`src/rtl/alu_share_sched.sv`:
```
// alu_share_sched: round-robin scheduler sharing one registered add / half-width multiply
// datapath between NREQ requesters.
//
// Ports:
//   clk, rst_n             clock, asynchronous active-low reset
//   req_valid/req_ready    per-requester handshake; req_ready is one-hot or zero
//   req_op                 per requester: 0 = add, 1 = multiply
//   req_a/req_b            packed operands, requester i at [i*W +: W]
//   resp_valid/resp_ready  result handshake with backpressure
//   resp_id/resp_data      requester index and result
//   stat_ops/stat_stall    accepted-request and stall-cycle counters, present only when
//                          ALU_SCHED_STATS_EN is defined
//
// Pipeline: S1 operand register -> S2 result register. Both stages advance together when
// S2 is empty or being drained (adv); otherwise everything freezes and no grant is issued.
module alu_share_sched #(
  parameter int unsigned NREQ = 4,
  parameter int unsigned W    = 16,
  parameter int unsigned IDW  = 2
) (
  input  logic              clk,
  input  logic              rst_n,
  input  logic [NREQ-1:0]   req_valid,
  output logic [NREQ-1:0]   req_ready,
  input  logic [NREQ-1:0]   req_op,
  input  logic [NREQ*W-1:0] req_a,
  input  logic [NREQ*W-1:0] req_b,
  output logic              resp_valid,
  input  logic              resp_ready,
  output logic [IDW-1:0]    resp_id,
  output logic [W-1:0]      resp_data
`ifdef ALU_SCHED_STATS_EN
  ,
  output logic [31:0]       stat_ops,
  output logic [31:0]       stat_stall
`endif
);

  logic           s1_valid_q, s1_valid_d;
  logic [IDW-1:0] s1_id_q, s1_id_d;
  logic           s1_op_q, s1_op_d;
  logic [W-1:0]   s1_a_q, s1_a_d;
  logic [W-1:0]   s1_b_q, s1_b_d;
  logic           resp_valid_q, resp_valid_d;
  logic [IDW-1:0] resp_id_q, resp_id_d;
  logic [W-1:0]   resp_data_q, resp_data_d;
  logic [IDW-1:0] ptr_q, ptr_d;

  logic           adv;
  logic           xfer;
  logic           gnt_found;
  logic [IDW-1:0] gnt_id;
  logic           sel_op;
  logic [W-1:0]   sel_a, sel_b;
  logic [W-1:0]   alu_res;

  assign adv  = !resp_valid_q || resp_ready;
  assign xfer = adv && gnt_found;

  // Round-robin search starting just after the last transferred requester.
  always_comb begin
    gnt_found = 1'b0;
    gnt_id    = '0;
    sel_op    = 1'b0;
    sel_a     = '0;
    sel_b     = '0;
    for (int unsigned k = 1; k <= NREQ; k++) begin
      int unsigned idx;
      idx = (32'(ptr_q) + k) % NREQ;
      if (!gnt_found && req_valid[idx]) begin
        gnt_found = 1'b1;
        gnt_id    = IDW'(idx);
        sel_op    = req_op[idx];
        sel_a     = req_a[idx*W +: W];
        sel_b     = req_b[idx*W +: W];
      end
    end
  end

  always_comb begin
    req_ready = '0;
    if (xfer) begin
      req_ready[gnt_id] = 1'b1;
    end
  end

  // Multiply uses only the low half of each operand; the full product fits in W bits.
  always_comb begin
    if (s1_op_q) begin
      alu_res = W'(s1_a_q[W/2-1:0]) * W'(s1_b_q[W/2-1:0]);
    end else begin
      alu_res = s1_a_q + s1_b_q;
    end
  end

  always_comb begin
    s1_valid_d   = s1_valid_q;
    s1_id_d      = s1_id_q;
    s1_op_d      = s1_op_q;
    s1_a_d       = s1_a_q;
    s1_b_d       = s1_b_q;
    resp_valid_d = resp_valid_q;
    resp_id_d    = resp_id_q;
    resp_data_d  = resp_data_q;
    ptr_d        = ptr_q;
    if (adv) begin
      resp_valid_d = s1_valid_q;
      if (s1_valid_q) begin
        resp_id_d   = s1_id_q;
        resp_data_d = alu_res;
      end
      s1_valid_d = xfer;
      if (xfer) begin
        s1_id_d = gnt_id;
        s1_op_d = sel_op;
        s1_a_d  = sel_a;
        s1_b_d  = sel_b;
        ptr_d   = gnt_id;
      end
    end
  end

  always_ff @(posedge clk or negedge rst_n) begin
    if (!rst_n) begin
      s1_valid_q   <= 1'b0;
      s1_id_q      <= '0;
      s1_op_q      <= 1'b0;
      s1_a_q       <= '0;
      s1_b_q       <= '0;
      resp_valid_q <= 1'b0;
      resp_id_q    <= '0;
      resp_data_q  <= '0;
      ptr_q        <= IDW'(NREQ - 1);  // requester 0 searched first after reset
    end else begin
      s1_valid_q   <= s1_valid_d;
      s1_id_q      <= s1_id_d;
      s1_op_q      <= s1_op_d;
      s1_a_q       <= s1_a_d;
      s1_b_q       <= s1_b_d;
      resp_valid_q <= resp_valid_d;
      resp_id_q    <= resp_id_d;
      resp_data_q  <= resp_data_d;
      ptr_q        <= ptr_d;
    end
  end

  assign resp_valid = resp_valid_q;
  assign resp_id    = resp_id_q;
  assign resp_data  = resp_data_q;

`ifdef ALU_SCHED_STATS_EN
  logic [31:0] stat_ops_q, stat_ops_d;
  logic [31:0] stat_stall_q, stat_stall_d;

  always_comb begin
    stat_ops_d   = stat_ops_q + 32'(xfer);
    stat_stall_d = stat_stall_q + 32'(resp_valid_q && !resp_ready);
  end

  always_ff @(posedge clk or negedge rst_n) begin
    if (!rst_n) begin
      stat_ops_q   <= '0;
      stat_stall_q <= '0;
    end else begin
      stat_ops_q   <= stat_ops_d;
      stat_stall_q <= stat_stall_d;
    end
  end

  assign stat_ops   = stat_ops_q;
  assign stat_stall = stat_stall_q;
`endif

endmodule

```
`config.mk`:
```
export PLATFORM = ihp-sg13g2
export DESIGN_NAME = alu_share_sched
export DESIGN_NICKNAME = d
export VERILOG_FILES = /design/src/rtl/alu_share_sched.sv
export SDC_FILE = /design/constraint.sdc
export NUM_CORES = 1
export LEC_CHECK = 0
export BUFFER_PORTS_ARGS = -buffer_cell sg13g2_buf_2
export CAP_MARGIN = 20
export CORE_MARGIN = 20
export CORE_UTILIZATION = 34
export CTS_BUF_LIST = sg13g2_buf_4
export CTS_CLUSTER_DIAMETER = 150
export DETAILED_ROUTE_END_ITERATION = 8
export GPL_TIMING_DRIVEN = 1
export SYNTH_ARGS = -nofsm -noshare
export SYNTH_HDL_FRONTEND = slang
export SYNTH_SLANG_ARGS = --single-unit
```
`constraint.sdc`:
```
create_clock -name clk -period 3.3 [get_ports clk]
set_input_delay 0 -clock clk [delete_from_list [all_inputs] [get_ports clk]]
set_output_delay 0 -clock clk [all_outputs]
set_load 0.01 [all_outputs]
```
==> summary.md, run 1 <==
| Metric | Value |
|---|---|
| Yosys cell types | 34 |
| TNS Setup | 0 ns |
| Register area share after synthesis | 0.208 |
| Row count | 51 |
| Clock latency on the worst-skew pair | 0.28 ns |
| Syn_area_per_cell | 11.8 sq um |
| Routed WL | 34.5 mm |
| Synth Warn # | 1 |
| Max Slew Vio Count | 0 |
| Die Wd | 239 um |
| Switching Fraction | 0.470 |
| Largest net degree at the start of global routing | 17 |
| Part of the power in registers | 0.263 |
| Fin crit share | 0.922 |
| Int Pwr | 3.15 mW |
| Worst VDD drop | 0.0146 V |
| Chip Height | 239 um |
| Clk pwr share | 0.062 |
| Critical Path AT | 3.20 ns |
| Final GP Congestion | 0.637 |
| Vias per inst | 6.55 |
| Gr usage total | 0.0785 |
| Max Fclk | 0.329 GHz |
| Hpwl dp | 29.1 mm |
| Max-fanout violation count | 1 |
| Post-DRT Antenna Nets | 0 |
| Vias | 8738 |
| First-pass GRT wire length | 54.0 mm |
| FF-to-FF path depth | 16 |
| Share of cells above drive strength 1 | 0.149 |
| 1st-iter DRT viols | 481 |
| CTS Buf Count | 17 |
| Setup CP Type | reg2reg |
| Die area | 57000 sq um |
| Sink Count | 57 |
| Leak | 1500 nW |
| Port bufs | 161 |
| Top_reg_cell synth | dfrbpq_1 |
| MaxCap Viol Count | 0 |
| Finish-stage setup viols | 0 |
| Initial antenna violation count | 0 |
| First-pass iteration count of the detailed router | 5 |
| Final Hold Viols | 0 |
| Worst Setup Start Kind | flip-flop |
| Clock skew | 0.00756 ns |
| Total gr overflow | 0 |
| Register bit total from synthesis | 57 |
| P_sw | 2.79 mW |
| Synth-to-layout area growth | 11.9% |
| Placed Cells | 1307 |
| Final nets | 1468 |
| Slew headroom | 0.799 |
| H-tree Lvls | 4 |
| Crit path max fanout | 7 |
| Drc violations | 0 |
| Power density cells | 395 nW/um^2 |
| WHS | 0.0525 ns |
| Clock slew at reported path FFs | 0.04 ns |
| N_diodes | 0 |
| Outcome | complete, but fails checks |
| Final cell count without fillers | 1334 |
| CTS tree | built |
| Starting Density | 0.352 |
| Worst hold-check path type | in2reg |
| Hold path cells | 5 |
| Mapped cell area | 13400 sq um |
| Min Tclk post-route | 3.04 ns |
| Failing checks | max-fanout violations |
| Synthesized Nets | 1277 |
| Req. time, crit path | 3.46 ns |
| Mapped Cells | 1138 |
| Core box area | 38200 sq um |
| Vias in the first global route | 8611 |
| CTS max path bufs | 2 |
| CTS root buf | buf_4 |
| # IOs | 162 |
| WL per Instance | 25.9 um |
| CP Capture Type | flip-flop |
| Combinational power share | 0.675 |
| Tap Count | 0 |
| Post-CTS resize count | 0 |
| Worst-Margin Slew | 0.503 ns |
| RSZ-0062 raised after global routing | no |
| Util after Layout | 0.393 |
-- layout by cell type, fill, tap and decap left out, types with 15 or more instances in the layout --
master / instances
nand2b_1: 17
a21o_1: 17
o21ai_1: 121
a221oi_1: 16
buf_1: 118
xor2_1: 30
and2_1: 26
buf_4: 17
a22oi_1: 152
dfrbpq_1: 57
or2_1: 17
nor2_1: 61
nand2_1: 183
a21oi_1: 106
inv_1: 31
buf_2: 167
nand3_1: 19
nor3_1: 15
nand4_1: 16
xnor2_1: 84
-- critical path, cell delays in order, from the launching register on --
cell      delay (ns)
dfrbpq_1        0.25
buf_2           0.16
nand2_2         0.10
xnor2_1         0.18
xnor2_1         0.24
nor3_1          0.09
nor4_1          0.26
xnor2_1         0.13
a221oi_1        0.25
or3_1           0.17
nand4_1         0.27
a21o_2          0.22
o21ai_1         0.13
a21o_2          0.17
o21ai_1         0.09
or3_1           0.16
nand4_1         0.05
-- area by class of cell --
| class | count | area, sq um |
|---|---|---|
| Clock inverter | 7 | 38.1 |
| Inverter | 24 | 131 |
| Multi-Input combinational cell | 942 | 9420 |
| Fill cell | 2564 | 23200 |
| Sequential cell | 57 | 2790 |
| Timing Repair Buffer | 287 | 2400 |
| Clock buffer | 17 | 247 |
-- what timing repair did --
action	in CTS	in global routing
hold endpoints to repair	6	0
hold buffers	2	0
setup buffers	0	1
endpoints found under the setup margin	0	2
-- cell families after synthesis --
kind of cell / share of synthesized area
simple gates: 0.250
xor+xnor: 0.123
compound gates: 0.317
buf+inv: 0.0913
mux: 0.0108
flops: 0.208
-- metal layers --
metal	global-route usage	vias to the layer above	wire, um
Metal2	0.188	4030	16700
Metal4	0	8	1330
Metal1	-	4457	-
Metal5	0	-	48
Metal3	0.131	243	16400
-- power by group through the flow --
stage / Clock (mW) / Combinational, mW / Sequential [mW]
after global placement: 0 / 3.92 / 1.57
after global routing: 0.400 / 4.47 / 1.60
after detailed placement: 0 / 3.99 / 1.57
final: 0.367 / 4.01 / 1.56
after floorplan: 0 / 3.20 / 1.48
after CTS: 0.374 / 4.00 / 1.56
-- sequential cells by signal, indices dropped and copies added, names as in the netlist --
register	cells
s1_b_q	16
resp_id	2
resp_valid	1
s1_a_q	16
s1_id_q	2
s1_op_q	1
ptr_q	2
resp_data	16
s1_valid_q	1
-- Yosys cell counts (11+ instances only) --
master    count  area [sq um]
inv_1        24           131
or2_1        17           154
buf_1        85           617
dfrbpq_1     57          2790
a221oi_1     16           232
nand2_1     183          1330
nand4_1      16           174
nor3_1       15           136
a22oi_1     152          1650
or3_1        11           140
a21o_1       17           216
o21ai_1     121          1100
buf_2        15           136
nand3_1      19           172
a21oi_1     106           962
nand2b_1     17           154
xnor2_1      84          1220
nor2_1       61           443
and2_1       26           236
xor2_1       30           435
-- worst paths after layout --
kind	slack [ns]	start	to
min reg2reg	0.29	resp_id[0]	resp_id[0]
max in group asynchronous	2.23	rst_n	s1_a_q[0]
min in group asynchronous	0.31	rst_n	resp_data[10]
min	0.05	req_b[14]	s1_b_q[14]
max reg2reg	0.26	s1_b_q[2]	resp_data[14]
max	0.26	s1_b_q[2]	resp_data[14]
-- per-stage QoR --
| stage | worst slack [ns] | power [mW] | area, sq um |
|---|---|---|---|
| floorplan | 0.785 | 4.68 | 13400 |
| global placement | 0.380 | 5.49 | 14700 |
| detailed placement | 0.245 | 5.56 | 14700 |
| CTS | 0.240 | 5.94 | 15000 |
| global route | 0.0284 | 6.47 | 15000 |
| finish | 0.257 | 5.94 | 15000 |
No activity file was read; power rests on OpenSTA's default activity.
==> run 2: changes to the inputs <==
Settings changed: CORE_UTILIZATION 34 to 60, PLACE_DENSITY set to 0.85.
==> run 2 against run 1 <==
  * The flow still finishes with violations (max-fanout violations)
  * First-iteration DRC count up 16%
  * Fmax increased by 1.3%
  * Largest power group unchanged
  * Highest routed layer unchanged
  * Critical path type unchanged
  * Critical endpoint unchanged
  * Combinational power is essentially flat
  * Clock power barely moved
  * Largest cell class unchanged
==> summary.md, run 2 (synthesis gave the netlist of run 1 again) <==
| Metric | Value |
|---|---|
| Fin crit share | 0.910 (-0.0118) |
| CTS Buf Count | 17 (unchanged) |
| Gr usage total | 0.122 (+0.0436) |
| RSZ-0062 raised after global routing | no |
| Core box area | 21400 sq um (-44%) |
| Finish-stage setup viols | 0 (unchanged) |
| Final GP Congestion | 0.638 (+0.19%) |
| WL per Instance | 25.0 um (-3.2%) |
| Commonest non-fill, non-tap cell in the layout | nand2_1 |
| Starting Density | 0.627 (+0.275) |
| Clock slew at reported path FFs | 0.04 ns (about the same) |
| H-tree Lvls | 4 (unchanged) |
| Share of cells above drive strength 1 | 0.148 (-0.000750) |
| Worst-Margin Slew | 0.421 ns (-0.0823 ns) |
| Leak | 479 nW (-68%) |
| CP Capture Type | flip-flop |
| WL Metal4 | 1.88 mm (+41%) |
| Worst setup startpoint | s1_a_q[2] |
| TNS Setup | 0 ns (unchanged) |
| Slew headroom | 0.832 (+0.0328) |
| Critical Path AT | 3.17 ns (-0.03 ns) |
| Fillers | 1111 (-57%) |
| Pre-CTS WS | 0.150 ns (-0.0953 ns) |
| Port bufs | 161 (unchanged) |
| Largest net degree at the start of global routing | 17 (unchanged) |
| Total gr overflow | 0 (unchanged) |
| First-pass GRT wire length | 52.2 mm (-3.2%) |
| Util after Layout | 0.702 (+0.308) |
| Drc violations | 0 (unchanged) |
| Synth-to-layout area growth | 11.9% (about the same) |
| Sink Count | 57 (unchanged) |
| MaxCap Viol Count | 0 (unchanged) |
| CP Capture Point | resp_data[14] |
| Failing checks | max-fanout violations |
| Outcome | complete, but fails checks |
| Top Layer Used | Metal5 |
| Initial antenna violation count | 0 (unchanged) |
| Routed Metal3 length | 16.0 mm (-2.4%) |
| Metal2 Wirelength | 15.5 mm (-7.4%) |
| First-pass iteration count of the detailed router | 5 (unchanged) |
| Min Tclk post-route | 3.00 ns (-0.0388 ns) |
| Clock skew | 0.00485 ns (-0.00270 ns) |
| Final Hold Viols | 0 (unchanged) |
| Post-DRT Antenna Nets | 0 (unchanged) |
| Worst Setup Start Kind | flip-flop |
| Crit path max fanout | 8 (+1) |
| CTS tree | built |
| Final nets | 1468 (unchanged) |
| # IOs | 162 (unchanged) |
| Flop-to-flop setup slack | 0.30 ns (+0.04 ns) |
| Tap Count | 0 (unchanged) |
| CTS root buf | buf_4 |
| Commonest cells after routing, fill and taps aside | nand2_1, buf_2, a22oi_1 |
| Worst VDD drop | 0.0101 V (-31%) |
| N_diodes | 0 (unchanged) |
| Chip Height | 190 um (-21%) |
| Hpwl dp | 28.0 mm (-3.8%) |
| Power density cells | 396 nW/um^2 (+0.15%) |
| Die area | 36000 sq um (-37%) |
| Req. time, crit path | 3.46 ns (about the same) |
| Max Fclk | 0.333 GHz (+1.3%) |
| Max Slew Vio Count | 0 (unchanged) |
| Vias in the first global route | 8492 (-1.4%) |
| Die Wd | 190 um (-21%) |
| CTS max path bufs | 2 (unchanged) |
| Capture point of the worst reg-to-reg path | resp_data[14] |
| Vias | 8918 (+2.1%) |
| Final setup margin | 0.296 ns (+0.0388 ns) |
| Worst hold-check path type | in2reg |
| Routed WL | 33.4 mm (-3.2%) |
| FF-to-FF path depth | 18 (+2) |
| Row count | 38 (-25%) |
| Setup CP Type | reg2reg |
| R2R Path Start | s1_a_q[2] |
| Max-fanout violation count | 1 (unchanged) |
| Vias per inst | 6.69 (+2.1%) |
| 1st-iter DRT viols | 556 (+16%) |
| Clock latency on the worst-skew pair | 0.28 ns (about the same) |
==> run 2: worst min-delay path by stage <==
stage               from             to  slack (ns)  depth (start not counted)
2_1_floorplan      rst_n       ptr_q[0]         0.1                          0
3_3_place_gp       rst_n   resp_data[7]        0.24                          1
3_5_place_dp       rst_n  resp_data[11]        0.24                          1
4_1_cts        req_a[13]     s1_a_q[13]        0.04                          5
5_1_grt        req_a[25]      s1_a_q[9]        0.03                          5
6_report       req_a[25]      s1_a_q[9]        0.05                          5
==> run 2: what timing repair did <==
| action | CTS | global route |
|---|---|---|
| hold buffers | 2 | 0 |
| resized for setup | 0 | 1 |
| setup buffers | 0 | 4 |
| endpoints found under the setup margin | 0 | 5 |
| endpoints found under the hold margin | 8 | 0 |
==> run 2: area by class of cell <==
class | count | area, sq um | share of cell area
clock buffers | 17 | 247 | 0.0164
clock inverters | 7 | 38.1 | 0.00253
inverters | 24 | 131 | 0.00868
multi-input cells | 942 | 9430 | 0.627
flip-flops and latches | 57 | 2790 | 0.186
repair buffers | 287 | 2410 | 0.160
==> run 2: metrics by stage <==
| step | hold slack (ns) | instances | total power [mW] | cell area (sq um) |
|---|---|---|---|---|
| after floorplan | 0.0970 | 1138 | 4.68 | 13400 |
| after global placement | 0.240 | 1304 | 5.37 | 14700 |
| after detailed placement | 0.239 | 1304 | 5.50 | 14700 |
| after CTS | 0.0365 | 1330 | 5.88 | 15000 |
| after global routing | 0.0343 | 1334 | 6.43 | 15000 |
| final | 0.0515 | 1334 | 5.95 | 15000 |
==> run 2: worst max-delay path, cell delays in order (launching register included) <==
cell and delay [ns]:
dfrbpq_1 0.24, buf_1 0.20, nand2_2 0.11, xnor2_1 0.20
xnor2_1 0.21, buf_1 0.12, xnor2_1 0.15, nand2_2 0.09
a21o_2 0.17, a221oi_1 0.26, or3_1 0.18, nand4_1 0.10
buf_4 0.11, a21o_2 0.14, o21ai_1 0.15, a21o_2 0.17
o21ai_1 0.09, or3_1 0.16, nand4_1 0.05
==> run 2: where the power goes <==
part / internal (mW) / total (mW) / switching, mW
Clock: 0.193 / 0.364 / 0.171
Combinational: 1.61 / 4.03 / 2.42
Sequential: 1.35 / 1.56 / 0.204
==> run 2: routing by layer <==
metal | GRT usage | vias to the layer above
Metal3 | 0.207 | 372
Metal5 | 0 | -
Metal4 | 0.00471 | 4
Metal2 | 0.286 | 4088
Metal1 | - | 4454
==> run 3: changes to the inputs <==
Settings changed: CORE_ASPECT_RATIO set to 1.1.
==> run 3 against run 2 <==
  * The flow still finishes with violations (max-fanout violations)
  * Fmax is 0.64% lower
  * Wire length is 1.9% lower
  * Via count is 0.54% lower
  * Critical path type unchanged
  * Combinational power hardly changed
  * Die area hardly changed
  * Total power is 0.47% lower
  * Critical endpoint unchanged
  * Largest cell class unchanged
  * Clock power hardly changed
  * First-iteration DRC count is 1.1% higher
==> summary.md, run 3 (synthesis gave the netlist of run 1 again) <==
| Metric | Value |
|---|---|
| WL per Instance | 24.6 um (-1.8%) |
| Metal2 Wirelength | 15.8 mm (+2.4%) |
| Combinational power share | 0.675 (-0.002) |
| WHS | 0.0535 ns (+0.00196 ns) |
| Max-fanout violation count | 1 (unchanged) |
| Final setup margin | 0.276 ns (-0.0194 ns) |
| P_sw | 2.78 mW (-0.73%) |
| Max stage delay on crit path | 0.39 ns (+0.13 ns) |
| # IOs | 162 (unchanged) |
| Final Hold Viols | 0 (unchanged) |
| Cell Area, Placed | 14700 sq um (about the same) |
| Die Wd | 183 um (-3.7%) |
| Pre-CTS WS | 0.275 ns (+0.125 ns) |
| Final GP Congestion | 0.670 (+5.0%) |
| Max Slew Vio Count | 0 (unchanged) |
| Post-route cell area | 15000 sq um (about the same) |
| Sink Count | 57 (unchanged) |
| Outcome | complete, but fails checks |
| Vias in the first global route | 8553 (+0.72%) |
| Share of cells above drive strength 1 | 0.148 (-0.000639) |
| Critical Path AT | 3.18 ns (about the same) |
| Critical path buffers and inverters | 2 (-1) |
| Largest net degree at the start of global routing | 17 (unchanged) |
| Vias per inst | 6.65 (-0.46%) |
| Fillers | 1104 (-0.63%) |
| Die area | 36000 sq um (about the same) |
| Row count | 40 (+5.3%) |
| CTS max path bufs | 2 (unchanged) |
| Tap Count | 0 (unchanged) |
| Final nets | 1467 (-0.068%) |
| Req. time, crit path | 3.46 ns (about the same) |
| Failing checks | max-fanout violations |
| Clock latency on the worst-skew pair | 0.27 ns (about the same) |
| Max Fclk | 0.331 GHz (-0.64%) |
| TNS Setup | 0 ns (unchanged) |
| CTS tree | built |
| Vias | 8870 (-0.54%) |
| Port bufs | 161 (unchanged) |
| Int Pwr | 3.15 mW (-0.23%) |
| Hpwl dp | 27.4 mm (-2.1%) |
| Chip Height | 197 um (+3.9%) |
| Worst Setup Start Kind | flip-flop |
| Commonest cells after routing, fill and taps aside | nand2_1, buf_2, a22oi_1 |
| CP max-delay cell | a221oi_1 |
| Commonest non-fill, non-tap cell in the layout | nand2_1 |
| RSZ-0062 raised after global routing | no |
| CTS Buf Count | 17 (unchanged) |
| Fin crit share | 0.916 (+0.00588) |
| Util after Layout | 0.700 (-0.00198) |
| Switching Fraction | 0.469 (-0.00126) |
| Min Tclk post-route | 3.02 ns (+0.0194 ns) |
| Initial antenna violation count | 0 (unchanged) |
| CTS root buf | buf_4 |
| Post-DRT Antenna Nets | 0 (unchanged) |
| Finish-stage setup viols | 0 (unchanged) |
| Setup CP Type | reg2reg |
| Core box area | 21500 sq um (+0.19%) |
| Register area | 2790 sq um (unchanged) |
| MaxCap Viol Count | 0 (unchanged) |
| First-pass iteration count of the detailed router | 5 (unchanged) |
| Crit path max fanout | 8 (unchanged) |
| N_diodes | 0 (unchanged) |
| Worst hold-check path type | in2reg |
| Worst-Margin Slew | 0.498 ns (+0.0779 ns) |
| WL Metal4 | 1.53 mm (-19%) |
| CP top delay family | compound AO/OA/AOI/OAI gates |
| Part of the power in registers | 0.264 (+0.003) |
| Starting Density | 0.626 (-0.00116) |
| Clock skew | 0.00381 ns (-0.00104 ns) |
| Crit-path cells | buf_1, buf_1, nand2_1, xnor2_1, xor2_1, a221oi_1, or3_1, nand4_1, nor4_2, xnor2_1, nor2_2, a21o_2, o21ai_1, a21o_2, o21ai_1, or3_1, nand4_1 |
| Final cell count without fillers | 1333 (-0.075%) |
| Worst VDD drop | 0.00892 V (-12%) |
| CP Capture Type | flip-flop |
| 1st-iter DRT viols | 562 (+1.1%) |
| Placed Cells | 1306 (+0.15%) |
| Footprint of the multi-input gates | 9420 sq um (about the same) |
| Drc violations | 0 (unchanged) |
| Leak | 481 nW (+0.38%) |
| Power density cells | 394 nW/um^2 (-0.37%) |
| First-pass GRT wire length | 52.0 mm (-0.43%) |
| Clk pwr share | 0.061 (about the same) |
| H-tree Lvls | 4 (unchanged) |
| Slew headroom | 0.801 (-0.0311) |
| Final Power | 5.93 mW (-0.47%) |
| Gr usage total | 0.121 (-0.00142) |
| Clock slew at reported path FFs | 0.04 ns (about the same) |
| Routed WL | 32.8 mm (-1.9%) |
| Synth-to-layout area growth | 11.8% (about the same) |
| Total gr overflow | 0 (unchanged) |
| Routed Metal3 length | 15.4 mm (-3.9%) |
## run 3: worst min-delay path: cells and delay by family
family | cells | cell delay (ns)
AO/OA/AOI/OAI | 4 | 0.23
buffers and inverters | 1 | 0.07
## run 3: power by group through the flow
stage               logic (mW)  registers (mW)  clock network [mW]
floorplan                 3.20            1.48                   0
detailed placement        3.92            1.57                   0
global placement          3.82            1.55                   0
global route              4.43            1.59               0.391
CTS                       3.95            1.56               0.366
finish                    4.00            1.56               0.362
## run 3: final cells by class
cell class / count / area share
Clock buffer: 17 / 0.0164
Clock inverter: 7 / 0.00254
Inverter: 24 / 0.00869
Multi-Input combinational cell: 942 / 0.627
Sequential cell: 57 / 0.186
Timing Repair Buffer: 286 / 0.159
## run 3: repair_timing
item / CTS / global route
setup buffers: 0 / 1
setup endpoints to repair: 0 / 3
resized for setup: 0 / 1
hold buffers: 2 / 0
hold endpoints to repair: 6 / 0
## run 3: final timing paths
kind,cells after the start,start,slack (ns),endpoint
worst max register to register,17,s1_b_q[2],0.28,resp_data[14]
max in group asynchronous,5,rst_n,2.25,s1_b_q[0]
worst min register to register,2,resp_data[11],0.29,resp_data[11]
min in group asynchronous,2,rst_n,0.35,resp_data[9]
worst max-delay path,17,s1_b_q[2],0.28,resp_data[14]
worst min-delay path,5,req_b[11],0.05,s1_b_q[11]
## run 3: metal layers
layer / global-route usage / vias up / share of wire
Metal3: 0.198 / 289 / 0.47
Metal1: - / 4465 / -
Metal2: 0.292 / 4114 / 0.48
Metal4: 0.00336 / 2 / 0.047
Metal5: 0 / - / 0.000061
